**src/rtl/if_stage_pkg.sv**
```systemverilog
// Shared constants and selector enums for the instruction-fetch stage.
// Optional build macro used by this slice: IF_ALIGN_CHK_EN (fetch alignment check).
package if_stage_pkg;

  localparam logic RST_ENABLE   = 1'b1;
  localparam logic CHIP_ENABLE  = 1'b1;
  localparam logic CHIP_DISABLE = 1'b0;
  localparam logic STOP         = 1'b1;

  // Source of the next PC, listed from highest to lowest priority.
  typedef enum logic [2:0] {
    PC_BOOT,
    PC_FLUSH,
    PC_HOLD,
    PC_PEND,
    PC_BRANCH,
    PC_SEQ
  } pc_sel_e;

  typedef enum logic [1:0] {
    ID_BUBBLE,
    ID_HOLD,
    ID_LOAD
  } id_op_e;

endpackage

```
**src/rtl/if_id_reg.sv**
```systemverilog
// IF/ID pipeline register with flush, hold and bubble rules.
// With IF_ALIGN_CHK_EN defined it also flags misaligned fetches on id_adel.
module if_id_reg import if_stage_pkg::*; #(
  parameter int ADDR_W = 32,
  parameter int INST_W = 32
) (
  input  logic              clk,
  input  logic              rst,
  input  logic              stall_if,
  input  logic              stall_id,
  input  logic              flush,
  input  logic              ce,
  input  logic [ADDR_W-1:0] pc,
  input  logic [INST_W-1:0] inst,
  output logic [ADDR_W-1:0] id_pc,
  output logic [INST_W-1:0] id_inst,
`ifdef IF_ALIGN_CHK_EN
  output logic              id_adel,
`endif
  output logic              id_valid
);

  id_op_e op;

  // NOTE: every variable written in always_comb gets a default first, so no latch is inferred.
  always_comb begin
    op = ID_LOAD;
    if (flush) op = ID_BUBBLE;
    else if (stall_if == STOP && stall_id == STOP) op = ID_HOLD;
    else if (stall_if == STOP) op = ID_BUBBLE;
    else if (ce == CHIP_DISABLE) op = ID_BUBBLE;
  end

  // ID_HOLD simply leaves every register untouched.
  always_ff @(posedge clk) begin
    if (rst == RST_ENABLE || op == ID_BUBBLE) begin
      id_pc    <= '0;
      id_inst  <= '0;
      id_valid <= 1'b0;
`ifdef IF_ALIGN_CHK_EN
      id_adel  <= 1'b0;
`endif
    end else if (op == ID_LOAD) begin
      id_pc    <= pc;
      id_valid <= 1'b1;
`ifdef IF_ALIGN_CHK_EN
      id_adel  <= |pc[1:0];
      id_inst  <= (|pc[1:0]) ? '0 : inst;
`else
      id_inst  <= inst;
`endif
    end
  end

  // The stall controller never holds decode while fetch runs.
  assert property (@(posedge clk) disable iff (rst) !(stall_id && !stall_if));

endmodule

```
**src/rtl/if_stage.sv**
```systemverilog
// Instruction-fetch stage: PC register, pending-branch register, next-PC mux and IF/ID register.
// Build macro IF_ALIGN_CHK_EN: keep misaligned PCs and report them on id_adel_o instead of masking.
module if_stage import if_stage_pkg::*; #(
  parameter int                ADDR_W   = 32,
  parameter int                INST_W   = 32,
  parameter logic [ADDR_W-1:0] RESET_PC = 32'h0000_0000,
  parameter int                PC_STEP  = 4
) (
  input  logic              clk,
  input  logic              rst,
  input  logic              stall_if,
  input  logic              stall_id,
  input  logic              flush,
  input  logic [ADDR_W-1:0] new_pc,
  input  logic              branch_flag_i,
  input  logic [ADDR_W-1:0] branch_target_i,
  input  logic [INST_W-1:0] inst_i,
  output logic              ce_o,
  output logic [ADDR_W-1:0] pc_o,
  output logic [ADDR_W-1:0] id_pc_o,
  output logic [INST_W-1:0] id_inst_o,
`ifdef IF_ALIGN_CHK_EN
  output logic              id_adel_o,
`endif
  output logic              id_valid_o
);

  logic              pend_vld;
  logic [ADDR_W-1:0] pend_tgt;
  pc_sel_e           pc_sel;

  function automatic logic [ADDR_W-1:0] fetch_addr(input logic [ADDR_W-1:0] a);
`ifdef IF_ALIGN_CHK_EN
    return a;
`else
    return a & ~ADDR_W'(3);
`endif
  endfunction

  always_comb begin
    pc_sel = PC_SEQ;
    if (ce_o == CHIP_DISABLE) pc_sel = PC_BOOT;
    else if (flush) pc_sel = PC_FLUSH;
    else if (stall_if == STOP) pc_sel = PC_HOLD;
    else if (pend_vld) pc_sel = PC_PEND;
    else if (branch_flag_i) pc_sel = PC_BRANCH;
  end

  // NOTE: sequential state uses non-blocking assignments so every register samples pre-edge values.
  always_ff @(posedge clk) begin
    if (rst == RST_ENABLE) begin
      ce_o     <= CHIP_DISABLE;
      pc_o     <= RESET_PC;
      pend_vld <= 1'b0;
      pend_tgt <= '0;
    end else begin
      ce_o <= CHIP_ENABLE;
      unique case (pc_sel)
        PC_BOOT:   pc_o <= RESET_PC;
        PC_FLUSH: begin
          pc_o     <= fetch_addr(new_pc);
          pend_vld <= 1'b0;
        end
        // A branch resolved during a stall is parked until fetch resumes.
        PC_HOLD: if (branch_flag_i) begin
          pend_vld <= 1'b1;
          pend_tgt <= branch_target_i;
        end
        PC_PEND: begin
          pc_o     <= fetch_addr(pend_tgt);
          pend_vld <= 1'b0;
        end
        PC_BRANCH: pc_o <= fetch_addr(branch_target_i);
        default:   pc_o <= pc_o + ADDR_W'(PC_STEP);
      endcase
    end
  end

  if_id_reg #(
    .ADDR_W (ADDR_W),
    .INST_W (INST_W)
  ) u_if_id (
    .clk      (clk),
    .rst      (rst),
    .stall_if (stall_if),
    .stall_id (stall_id),
    .flush    (flush),
    .ce       (ce_o),
    .pc       (pc_o),
    .inst     (inst_i),
    .id_pc    (id_pc_o),
    .id_inst  (id_inst_o),
`ifdef IF_ALIGN_CHK_EN
    .id_adel  (id_adel_o),
`endif
    .id_valid (id_valid_o)
  );

endmodule

```
**config.mk**
```make
export PLATFORM = ihp-sg13g2
export DESIGN_NAME = if_stage
export DESIGN_NICKNAME = d
export VERILOG_FILES = /design/src/rtl/if_stage_pkg.sv /design/src/rtl/if_id_reg.sv /design/src/rtl/if_stage.sv
export SDC_FILE = /design/constraint.sdc
export NUM_CORES = 1
export LEC_CHECK = 0
export ABC_CLOCK_PERIOD_IN_PS = 1100
export BUFFER_PORTS_ARGS = -buffer_cell sg13g2_buf_4
export CORE_MARGIN = 30
export CORE_UTILIZATION = 45
export DETAILED_ROUTE_END_ITERATION = 10
export HOLD_SLACK_MARGIN = 0.05
export PLACE_DENSITY = 0.8
export SLEW_MARGIN = 20
export SYNTH_ARGS = -nofsm -noshare
export SYNTH_HDL_FRONTEND = slang
export SYNTH_SLANG_ARGS = --single-unit
```
**constraint.sdc**
```tcl
create_clock -name clk -period 1.1 [get_ports clk]
set_input_delay 0.22 -clock clk [delete_from_list [all_inputs] [get_ports clk]]
set_output_delay 0.22 -clock clk [all_outputs]
set_load 0.01 [all_outputs]
```
# Yosys cells after proc, flatten, opt, wreduce, memory -nomap -nowiden
# Index checks and enable logic that the tools add are counted.
[classes] muxes=13 addsub=1 eq_ne=6 reduce_logical=8
[ops] op="case mux 32 bit (5 select lines)" n=1
[ops] op="adder 32 x 3 -> 32 bit (second input constant)" n=1
[ops] op="2-to-1 mux 3 bit" n=4
[ops] op="2-to-1 mux 2 bit" n=4
[ops] op="equality test 3 x 2 -> 1 bit (second input constant)" n=2
[ops] op="AND reduction 2 bit" n=2
[ops] op="equality test 3 x 1 -> 1 bit (second input constant)" n=1
[ops] op="equality test 3 bit (second input constant)" n=1
[ops] op="zero test 3 bit" n=1
[ops] op="2-to-1 mux 1 bit" n=3
[ops] op="equality test 2 bit (second input constant)" n=1
[ops] op="zero test 2 bit" n=1
[ops] op="!= test 2 bit (second input constant)" n=1
[ops] op="case mux 1 bit (2 select lines)" n=1
[ops] op="nonzero test 2 bit" n=1
[ops] op="OR reduction 2 bit" n=1
[ops] op="logical AND 1 bit" n=1
[ops] op="logical OR 1 bit" n=1
[totals] wordCells=35 reg_bits=131

# Logic depth before layout (Yosys ltp)
# Gate-level depths: netlist of the first run.
[depth] word_depth=9 mapped_depth=8

# By module
# From an unflattened synthesis of the first run, not the netlist that was laid out.
[unflattened] cells_unflattened=814 area_unflattened_um2=12325.7
[modules_own_cells] module="if_stage" area_per_inst_um2=7377.9 instances=1 cells_per_inst=529
[modules_own_cells] module="if_id_reg" area_per_inst_um2=4947.8 instances=1 cells_per_inst=285

# Least setup slack after synthesis of the first run
# Ideal clock, no wire load.
[synth_timing] path_kind="register to register" from="register pc_o[2]" to="register pc_o[27]" setup_slack_ns=-0.166 t_arrival_ns=1.128 path_stages_with_launch=9 path_buffers=3 synth_period_minus_slack_ns=1.266 path_cell_list="dfrbpq_1 buf_8 nand4_1 buf_4 or2_1 buf_1 or4_1 a21o_1 a221oi_1"
[synth_between] elab_chain_len=2
[synth_lines] item="start, declared" line="if_stage.sv:19" source="output logic [ADDR_W-1:0] pc_o,"
[synth_lines] item="start signal, assigned" line="if_stage.sv:61" source="pc_o <= fetch_addr(new_pc);"
[synth_lines] item="start signal, assigned" line="if_stage.sv:70" source="pc_o <= fetch_addr(pend_tgt);"
[synth_lines] item="start signal, assigned" line="if_stage.sv:73" source="PC_BRANCH: pc_o <= fetch_addr(branch_target_i);"
[synth_lines] item="adder 32 x 3 -> 32 bit" line="if_stage.sv:74" source="default: pc_o <= pc_o + ADDR_W'(PC_STEP);"
[synth_lines] item="case mux 32 bit (5 select lines)" line="if_stage.sv:58" source="unique case (pc_sel)"
# Every way passes these cells.
# A chain may end at the register's enable or synchronous reset.

# Final worst setup path of the first run
[layout_timing] from="register pc_o[18]" to="register pc_o[31]"
# Same word-level chain as after synthesis.

==> results of run 1 <==
registers in the layout, indices dropped and copies added, names as in the netlist:
register and count:
pend_tgt 30, u_if_id.id_valid 1, u_if_id.id_inst 32, u_if_id.id_pc 30
pend_vld 1, pc_o 30, ce_o 1
power groups by stage:
stage	Combinational [mW]	Sequential, mW	Clock, mW
finish	1.31	6.31	6.10
global route	1.40	6.32	6.36
CTS	1.09	6.31	6.11
detailed placement	0.927	6.35	0
global placement	0.915	6.35	0
floorplan	0.366	6.37	0
cell type report:
cell class                 instances  area share (%)
tie                              129            4.37
inverter                          31           0.856
clock buffer                      51            7.09
multi-input combinational        551            26.2
timing repair buffer             476            32.6
sequential                       125            28.7
clock inverter                     3          0.0763
tightest hold or removal path: stages:
cell     delay [ns]
buf_4          0.06
a21oi_1        0.06
a21oi_1        0.09
a21o_1         0.08
through the flow:
step	instance area [µm²]	hold WS, ns
after floorplan	13000	0.276
after CTS	19900	0.163
after detailed placement	17100	0.288
after global placement	17100	0.282
final	21400	0.177
after global routing	21400	0.157
cells by family (layout without fill, tap and decap cells):
family                 Yosys count  in the layout  synth area share, %
multiplexers                     2              2                0.305
XOR/XNOR                         2              2                0.244
other                            2            129                0.122
AND/OR/NAND/NOR                335            335                 23.1
AO/OA/AOI/OAI                  212            212                 18.4
flip-flops                     125            125                 51.4
buffers and inverters          101            561                 6.44
what timing repair did:
item | CTS | global route
setup endpoints to repair | 64 | 120
endpoints found under the hold margin | 63 | 0
pin swaps | 20 | 54
resized for setup | 31 | 196
setup buffers | 18 | 24
hold buffers | 63 | 0
layout by cell type, fill, tap and decap left out, types with 34 or more instances in the layout:
master         synthesis  routed
tiehi                  1     125
nand2_2                0      34
buf_1                 48     101
dlygate4sd3_1          0      63
nand2_1              220     186
a21oi_1              108      36
o21ai_1               34      34
a21oi_2                1      73
buf_2                 16      44
buf_8                  2      84
buf_4                  4     204
dfrbpq_1             125     110
how the worst max path moves through the flow:
stage,from,endpoint,slack [ns]
final,pc_o[18],pc_o[31],-0.28
after global routing,pc_o[18],pc_o[31],-0.33
after CTS,pc_o[17],pc_o[26],-0.16
after detailed placement,pc_o[11],pc_o[27],-0.13
after global placement,pc_o[18],pc_o[23],-0.1
after floorplan,pc_o[13],pc_o[27],-0.11
metal layers:
metal | share of wire (%) | track usage (%)
Metal5 | 0.13 | 0
Metal3 | 43 | 15.6
Metal2 | 51 | 24.9
Metal4 | 5.2 | 0.169
==> reports/results.ini, run 1 <==
[placed_design]
io_buffers = 191
hpwl_mm = 27.5
place.gp.congestion = 0.576
pre_cts_slack_ns = -0.135
dp_cells = 1211

[flow_run]
cap_violations = 0

[critical_path]
cp.required_ns = 1.35
crit_chain = nand4_1, buf_1, nor3_2, buf_1, nand4_1, mux2_1, a21o_1
cp_num_cells = 7
path_max_fanout = 2
rrSetupSlack_ns = -0.28
critical_path_class = reg2reg
crit_family = simple AND/OR/NAND/NOR gates
path_buf_inv = 2
r2r_end = pc_o[31]
slowest_stage = nand4_1
end_kind = register
cp_data_arrival_time_ns = 1.64
start_kind = register
worstRegToRegCells = 7
regToRegStartpoint = pc_o[18]
worst_path_largest_cell_delay_ns = 0.24

[timing]
worst_pin_slew_ns = 0.252
fin_crit_sh_pct = 126
fin_ws_ns = -0.284
drv_fanout = 1
setup_viol = 47
rsz0062_at_grt = yes
relSlewSlack_pct = 90.0
setup_tns_ns = -3.04
hold_viol = 0
clock.fmax_ghz = 0.723
slew_violations = 0
clock_skew_ns = 0.00573
fin_crit_ns = 1.38

[hold_path]
hold_start = new_pc[26]
worst_hold_path_type = in2reg
whs_path_depth = 4
min_to = pc_o[26]

[pwr]
p_per_area_mw_per_mm2 = 641
power.total_mw = 13.7
ir_drop_v = 0.0130
swShare_pct = 17.4
power.clock.fraction_pct = 44.4
p_sw_mw = 2.39
leakage_nw = 522
p_int_mw = 11.3
comb_power_share_pct = 9.6
pwr-share-seq_pct = 46.0

[clock_network]
cts_buffers = 49
worstSkewPairLatency_ns = 0.37
cts_tree = built
cts_root_buffer = buf_8
clockBufferDepth = 3
clk_pin_slew_worst_paths_ns = 0.03
clock-sinks = 125
cts_htree_levels = 5

[global_routing]
grt_pass1_vias = 7632
grt_pass1_wl_mm = 55.2
grt.total_usage_pct = 9.91
antenna_found_initial = 0
gr-total-overflow = 0
grt_max_degree = 17

[synth]
synth_area_mm2 = 0.0119
yosys.area.top_type = dfrbpq_1
postSynthCellCount = 779
synth_ff_type = dfrbpq_1
yosys.cell_types.count = 33
yosys-top-cells-area = dfrbpq_1, nand2_1, a21oi_1
syn_avg_cell_area_um2 = 15.3
synth_most_common_cell = nand2_1
ys_top_cells_by_count = nand2_1, dfrbpq_1, a21oi_1
synth_seq_area_share_pct = 51.4
ys_warn_count = 1
ys_ff_latch = 125
synth_top_area_share_pct = 51.4

[drt]
viasPerCell = 5.72
drtAntennaViolNets = 0
wl_metal4_mm = 2.13
vias = 7815
wirelength_mm = 40.8
route.detailed.drc = 0
post_drt_wl_per_cell_um = 29.9
wl_metal2_mm = 21.0
first_pass_iters = 5
dr_wl_metal3_mm = 17.6
drt_iter0_markers = 521

[cells_and_area]
diodes = 0
area_growth_pct = 79.8
n_fill_cell = 833
fin_util_pct = 83.1
fin_cells = 1366
final-seq-area_mm2 = 0.00615
multiInputGateArea_mm2 = 0.00562
fin_nets = 1465
drive_above_1_share_pct = 37.0

[floorplan]
die_x_um = 223
taps = 0
io_pins = 200
dieArea_mm2 = 0.0496
rows = 42
dieHeight_um = 223
initial_core_util_pct = 46.2
core_area_mm2 = 0.0258

[outcome]
violations = max-fanout violations, negative setup slack
status = finished with violations

No activity file was read; power rests on OpenSTA's default activity.
==> inputs of run 2 (changes only) <==
--- a/config.mk
+++ b/config.mk
@@ -7,11 +7,13 @@
 export LEC_CHECK = 0
 export ABC_CLOCK_PERIOD_IN_PS = 1100
 export BUFFER_PORTS_ARGS = -buffer_cell sg13g2_buf_4
+export CELL_PAD_IN_SITES_DETAIL_PLACEMENT = 1
+export CELL_PAD_IN_SITES_GLOBAL_PLACEMENT = 1
 export CORE_MARGIN = 30
-export CORE_UTILIZATION = 45
+export CORE_UTILIZATION = 37
 export DETAILED_ROUTE_END_ITERATION = 10
 export HOLD_SLACK_MARGIN = 0.05
-export PLACE_DENSITY = 0.8
+export PLACE_DENSITY = 0.84
 export SLEW_MARGIN = 20
 export SYNTH_ARGS = -nofsm -noshare
 export SYNTH_HDL_FRONTEND = slang
==> reports/results.ini, run 2 (synthesis gave the netlist of run 1 again) <==
[floorplan]
die_x_um = 239  ; +7.5%
rows = 47  ; +12%
initial_core_util_pct = 37.4  ; -8.8 points
core_area_mm2 = 0.0318  ; +23%
dieHeight_um = 239  ; +7.5%
taps = 0  ; unchanged
io_pins = 200  ; unchanged
dieArea_mm2 = 0.0573  ; +16%

[pwr]
ir_drop_v = 0.0707  ; +440%
swShare_pct = 18.9  ; +1.5 points
p_int_mw = 11.4  ; +0.59%
p_sw_mw = 2.66  ; +11%
p_per_area_mw_per_mm2 = 630  ; -1.7%
power.clock.fraction_pct = 44.4  ; about the same
comb_power_share_pct = 10.6  ; +1.0 points
leakage_nw = 663  ; +27%
pwr-share-seq_pct = 45.0  ; -1.0 points

[drt]
viasPerCell = 6.32  ; +10%
wl_metal2_mm = 28.8  ; +37%
vias = 8893  ; +14%
drtAntennaViolNets = 0  ; unchanged
wl_metal4_mm = 4.62  ; +120%
first_pass_iters = 5  ; unchanged
drt_iter0_markers = 683  ; +31%
dr_wl_metal3_mm = 21.7  ; +23%
post_drt_wl_per_cell_um = 39.2  ; +31%
wirelength_mm = 55.1  ; +35%
route.detailed.drc = 0  ; unchanged

[critical_path]
start_kind = register
worst_path_largest_cell_delay_ns = 0.29  ; +0.05 ns
end_kind = register
cp_common_cell = or4_1
critical_path_class = reg2reg
worstRegToRegCells = 6  ; -1
slowest_stage = or4_1
path_max_fanout = 3  ; +1
cp_data_arrival_time_ns = 1.62  ; -0.02 ns
crit_chain = nand4_1, or4_1, buf_2, or4_1, a21o_1, a22oi_1
cp.required_ns = 1.34  ; about the same

[timing]
hold_viol = 0  ; unchanged
fin_crit_sh_pct = 125  ; -0.41 points
drv_fanout = 1  ; unchanged
fin_ws_ns = -0.279  ; +0.00454 ns
clock.fmax_ghz = 0.725  ; +0.33%
clock_skew_ns = 0.00907  ; +0.00334 ns
worst_pin_slew_ns = 0.334  ; +0.0820 ns
relSlewSlack_pct = 86.7  ; -3.3 points
setup_viol = 125  ; +170%
rsz0062_at_grt = yes
setup_tns_ns = -16.76  ; -13.72 ns
fin_crit_ns = 1.38  ; -0.00454 ns
slew_violations = 0  ; unchanged

[cells_and_area]
drive_above_1_share_pct = 42.4  ; +5.4 points
largest_reg_flops = 32  ; unchanged
area_growth_pct = 87.4
fin_nets = 1505  ; +2.7%
final_cell_mix = buf_4, nand2_1, tiehi
diodes = 0  ; unchanged
n_fill_cell = 1940  ; +130%
regMostFlops = u_if_id.id_inst
fin_util_pct = 70.2  ; -13 points
final_common_cell = buf_4

[placed_design]
hpwl_mm = 31.3  ; +14%
place.gp.congestion = 0.564  ; -1.9%
io_buffers = 191  ; unchanged

[global_routing]
grt_pass1_wl_mm = 69.3  ; +25%
grt_max_degree = 17  ; unchanged
gr-total-overflow = 0  ; unchanged
grt.total_usage_pct = 10.7  ; +0.78 points
antenna_found_initial = 0  ; unchanged
grt_pass1_vias = 8583  ; +12%

[flow_run]
cap_violations = 0  ; unchanged

[clock_network]
cts_tree = built
cts_htree_levels = 5  ; unchanged
cts_buffers = 49  ; unchanged
cts_root_buffer = buf_8
worstSkewPairLatency_ns = 0.37  ; about the same
clk_pin_slew_worst_paths_ns = 0.03  ; about the same
clock-sinks = 125  ; unchanged
clockBufferDepth = 3  ; unchanged

[outcome]
violations = max-fanout violations, negative setup slack
status = finished with violations

[hold_path]
worst_hold_path_type = in2reg
whs_path_depth = 4  ; unchanged

run 2: cell type report:
class / count / area (µm²) / share of cell area, %
Timing Repair Buffer: 516 / 7590 / 34.0
Sequential cell: 125 / 6150 / 27.6
Multi-Input combinational cell: 551 / 5910 / 26.5
Clock buffer: 52 / 1530 / 6.84
Tie cell: 129 / 936 / 4.19
Inverter: 31 / 183 / 0.821
Clock inverter: 3 / 16.3 / 0.0732
run 2: power by group through the flow:
stage	clock network (mW)	logic, mW	registers, mW
6_report	6.25	1.49	6.32
5_1_grt	6.49	1.57	6.32
4_1_cts	6.18	1.21	6.31
3_5_place_dp	0	0.982	6.36
3_3_place_gp	0	0.959	6.35
2_1_floorplan	0	0.366	6.37
run 2: routing by layer:
layer | part of all wire, % | global-route usage (%)
Metal5 | 0.013 | 0
Metal4 | 8.4 | 0.489
Metal3 | 39 | 15.9
Metal2 | 52 | 27.7
run 2: stage by stage:
step | hold slack (ns) | cells | cell area [µm²] | worst slack (ns) | total power [mW]
2_1_floorplan | 0.276 | 906 | 13000 | -0.110 | 6.74
3_3_place_gp | 0.280 | 1238 | 17400 | -0.151 | 7.31
3_5_place_dp | 0.283 | 1238 | 17400 | -0.239 | 7.34
4_1_cts | 0.156 | 1372 | 20600 | -0.232 | 13.7
5_1_grt | 0.202 | 1407 | 22300 | -0.349 | 14.4
6_report | 0.214 | 1407 | 22300 | -0.279 | 14.1
run 2: worst paths after layout:
check                     end        startpoint  slack (ns)
max                  pc_o[25]          pc_o[10]       -0.28
min                  pc_o[15]        new_pc[15]        0.21
max reg2reg          pc_o[25]          pc_o[10]       -0.28
min reg2reg  u_if_id.id_valid  u_if_id.id_valid        0.30
run 2: worst max-delay path: cells and delay by family (launching register included):
kind	cells	cell delay (ns)
flops	1	0.19
buf+inv	1	0.11
simple gates	3	0.73
compound gates	2	0.22
run 2: timing repair:
item                                   4_1_cts  5_1_grt
setup buffers                               18       44
endpoints found under the hold margin       64        0
setup endpoints to repair                  125      136
hold buffers                                63        0
resized for setup                           98      231
pin swaps                                   43       94
==> inputs of run 3 (changes only) <==
==> constraint.sdc (replaced) <==
create_clock -name clk -period 1.1 [get_ports clk]
set_input_delay 0.22 -clock clk [delete_from_list [all_inputs] [get_ports clk]]
set_output_delay 0.22 -clock clk [all_outputs]
set_load 0.1 [all_outputs]
==> reports/results.ini, run 3 (synthesis gave the netlist of run 1 again) <==
[outcome]
status = finished with violations
violations = max-fanout violations, negative setup slack

[timing]
fin_crit_ns = 1.59  ; +0.206 ns
fin_crit_sh_pct = 144  ; +19 points
setup_viol = 126  ; +0.80%
slew_violations = 0  ; unchanged
relSlewSlack_pct = 87.7  ; +1.0 points
rsz0062_at_grt = yes
hold_viol = 0  ; unchanged
drv_fanout = 1  ; unchanged
fin_ws_ns = -0.485  ; -0.206 ns
clock.fmax_ghz = 0.631  ; -13%
worst_pin_slew_ns = 0.308  ; -0.0258 ns
holdWs_ns = 0.216  ; +0.00209 ns
clock_skew_ns = 0.0103  ; +0.00121 ns

[floorplan]
dieHeight_um = 239  ; unchanged
taps = 0  ; unchanged
rows = 47  ; unchanged
dieArea_mm2 = 0.0573  ; unchanged
initial_core_util_pct = 37.4  ; unchanged
core_area_mm2 = 0.0318  ; unchanged
die_x_um = 239  ; unchanged
io_pins = 200  ; unchanged

[critical_path]
crit_family = simple AND/OR/NAND/NOR gates
path_buf_inv = 3  ; +2
slowest_stage = nor3_2
end_kind = register
start_kind = register
worstRegToRegCells = 8  ; +2
cp.required_ns = 1.35  ; about the same
critical_path_class = reg2reg
crit_chain = nand4_1, buf_4, buf_1, nor3_2, buf_1, nand4_1, mux2_1, a21o_1
worst_path_largest_cell_delay_ns = 0.22  ; -0.07 ns
cp_num_cells = 8  ; +2
cp_data_arrival_time_ns = 1.84  ; +0.22 ns
path_max_fanout = 4  ; +1

[placed_design]
pre_cts_slack_ns = -0.185  ; +0.0533 ns
hpwl_mm = 31.4  ; +0.25%
io_buffers = 191  ; unchanged
dp_cells = 1217  ; -1.7%
place.gp.congestion = 0.575  ; +1.9%

[drt]
wl_metal2_mm = 31.8  ; +11%
vias = 9200  ; +3.5%
dr_wl_metal3_mm = 23.6  ; +8.7%
wl_metal4_mm = 5.67  ; +23%
drtAntennaViolNets = 0  ; unchanged
wirelength_mm = 61.1  ; +11%
post_drt_wl_per_cell_um = 43.5  ; +11%
route.detailed.drc = 0  ; unchanged
viasPerCell = 6.54  ; +3.5%
first_pass_iters = 5  ; unchanged
drt_iter0_markers = 896  ; +31%

[cells_and_area]
final_cell_mix = buf_4, nand2_2, tiehi
fin_cells = 1406  ; -0.071%
final_common_cell = buf_4
diodes = 0  ; unchanged
fin_util_pct = 74.4  ; +4.2 points
area_growth_pct = 98.6
regMostFlops = u_if_id.id_inst
drive_above_1_share_pct = 50.1  ; +7.6 points
fin_nets = 1504  ; -0.066%
largest_reg_flops = 32  ; unchanged
n_fill_cell = 1818  ; -6.3%

[pwr]
power.total_mw = 14.7  ; +4.7%
p_per_area_mw_per_mm2 = 623  ; -1.2%
ir_drop_v = 0.0112  ; -84%
leakage_nw = 626  ; -5.6%

[global_routing]
grt_pass1_vias = 8476  ; -1.2%
antenna_found_initial = 0  ; unchanged
grt_max_degree = 17  ; unchanged
gr-total-overflow = 0  ; unchanged
grt_pass1_wl_mm = 70.6  ; +1.9%
grt.total_usage_pct = 11.1  ; +0.38 points

[hold_path]
worst_hold_path_type = in2reg
whs_path_depth = 4  ; unchanged

[clock_network]
worstSkewPairLatency_ns = 0.38  ; about the same
clock-sinks = 125  ; unchanged
clockBufferDepth = 3  ; unchanged
cts_root_buffer = buf_8
cts_tree = built
cts_buffers = 49  ; unchanged
clk_pin_slew_worst_paths_ns = 0.03  ; about the same
cts_htree_levels = 5  ; unchanged

[flow_run]
cap_violations = 0  ; unchanged

[run 3: changes by cell type in the layout (fill, tap and decap cells not counted), moves of 3 or more]
cell / before / now
a21oi_1: 13 / 28
a21oi_2: 96 / 81
buf_1: 122 / 101
buf_16: 35 / 66
buf_2: 50 / 61
buf_4: 206 / 178
buf_8: 92 / 98
dfrbpq_1: 108 / 96
dfrbpq_2: 17 / 29
nand2_1: 151 / 59
nand2_2: 69 / 161
nor2_1: 12 / 9
nor2_2: 6 / 9
[run 3: path summary, 6_finish.rpt]
check / startpoint / end / slack, ns
hold / removal: new_pc[29] / pc_o[29] / 0.22
setup reg to reg: pc_o[9] / pc_o[31] / -0.49
setup / recovery: pc_o[9] / pc_o[31] / -0.49
hold reg to reg: u_if_id.id_pc[29] / u_if_id.id_pc[29] / 0.30
[run 3: what timing repair did]
item | CTS | global route
resized for setup | 94 | 390
hold endpoints to repair | 63 | 0
setup buffers | 22 | 60
hold buffers | 63 | 0
pin swaps | 41 | 107
endpoints found under the setup margin | 113 | 126
[run 3: where the power goes]
group / total, mW / switching [mW] / internal (mW)
Combinational: 1.95 / 1.01 / 0.939
Sequential: 6.33 / 0.0546 / 6.28
Clock: 6.44 / 2.09 / 4.35
Total: 14.7 / 3.16 / 11.6
[run 3: layer usage]
metal	up-vias	share of wire, %	track usage (%)
Metal5	-	0	0
Metal4	0	9.3	0.579
Metal3	661	39	16.3
Metal1	3906	-	-
Metal2	4633	52	28.7
[run 3: layout make-up]
type / instances / area (µm²) / area share [%]
inverter: 31 / 181 / 0.767
clock buffer: 52 / 1530 / 6.45
tie: 129 / 936 / 3.96
multi-input combinational: 551 / 6140 / 26.0
clock inverter: 3 / 16.3 / 0.0690
sequential: 125 / 6180 / 26.1
timing repair buffer: 515 / 8680 / 36.7
[run 3: per-stage QoR]
step	setup TNS, ns	area, µm²
final	-21.63	23700
after global routing	-30.26	23700
after CTS	-2.27	20600
after detailed placement	-11.37	17200
after global placement	-10.45	17200
after floorplan	-5.51	13400
[run 3: tightest hold or removal path: cells and delay by family]
| kind | cells | cell delay (ns) |
|---|---|---|
| AO/OA/AOI/OAI | 2 | 0.20 |
| buffers and inverters | 1 | 0.07 |
| AND/OR/NAND/NOR | 1 | 0.05 |
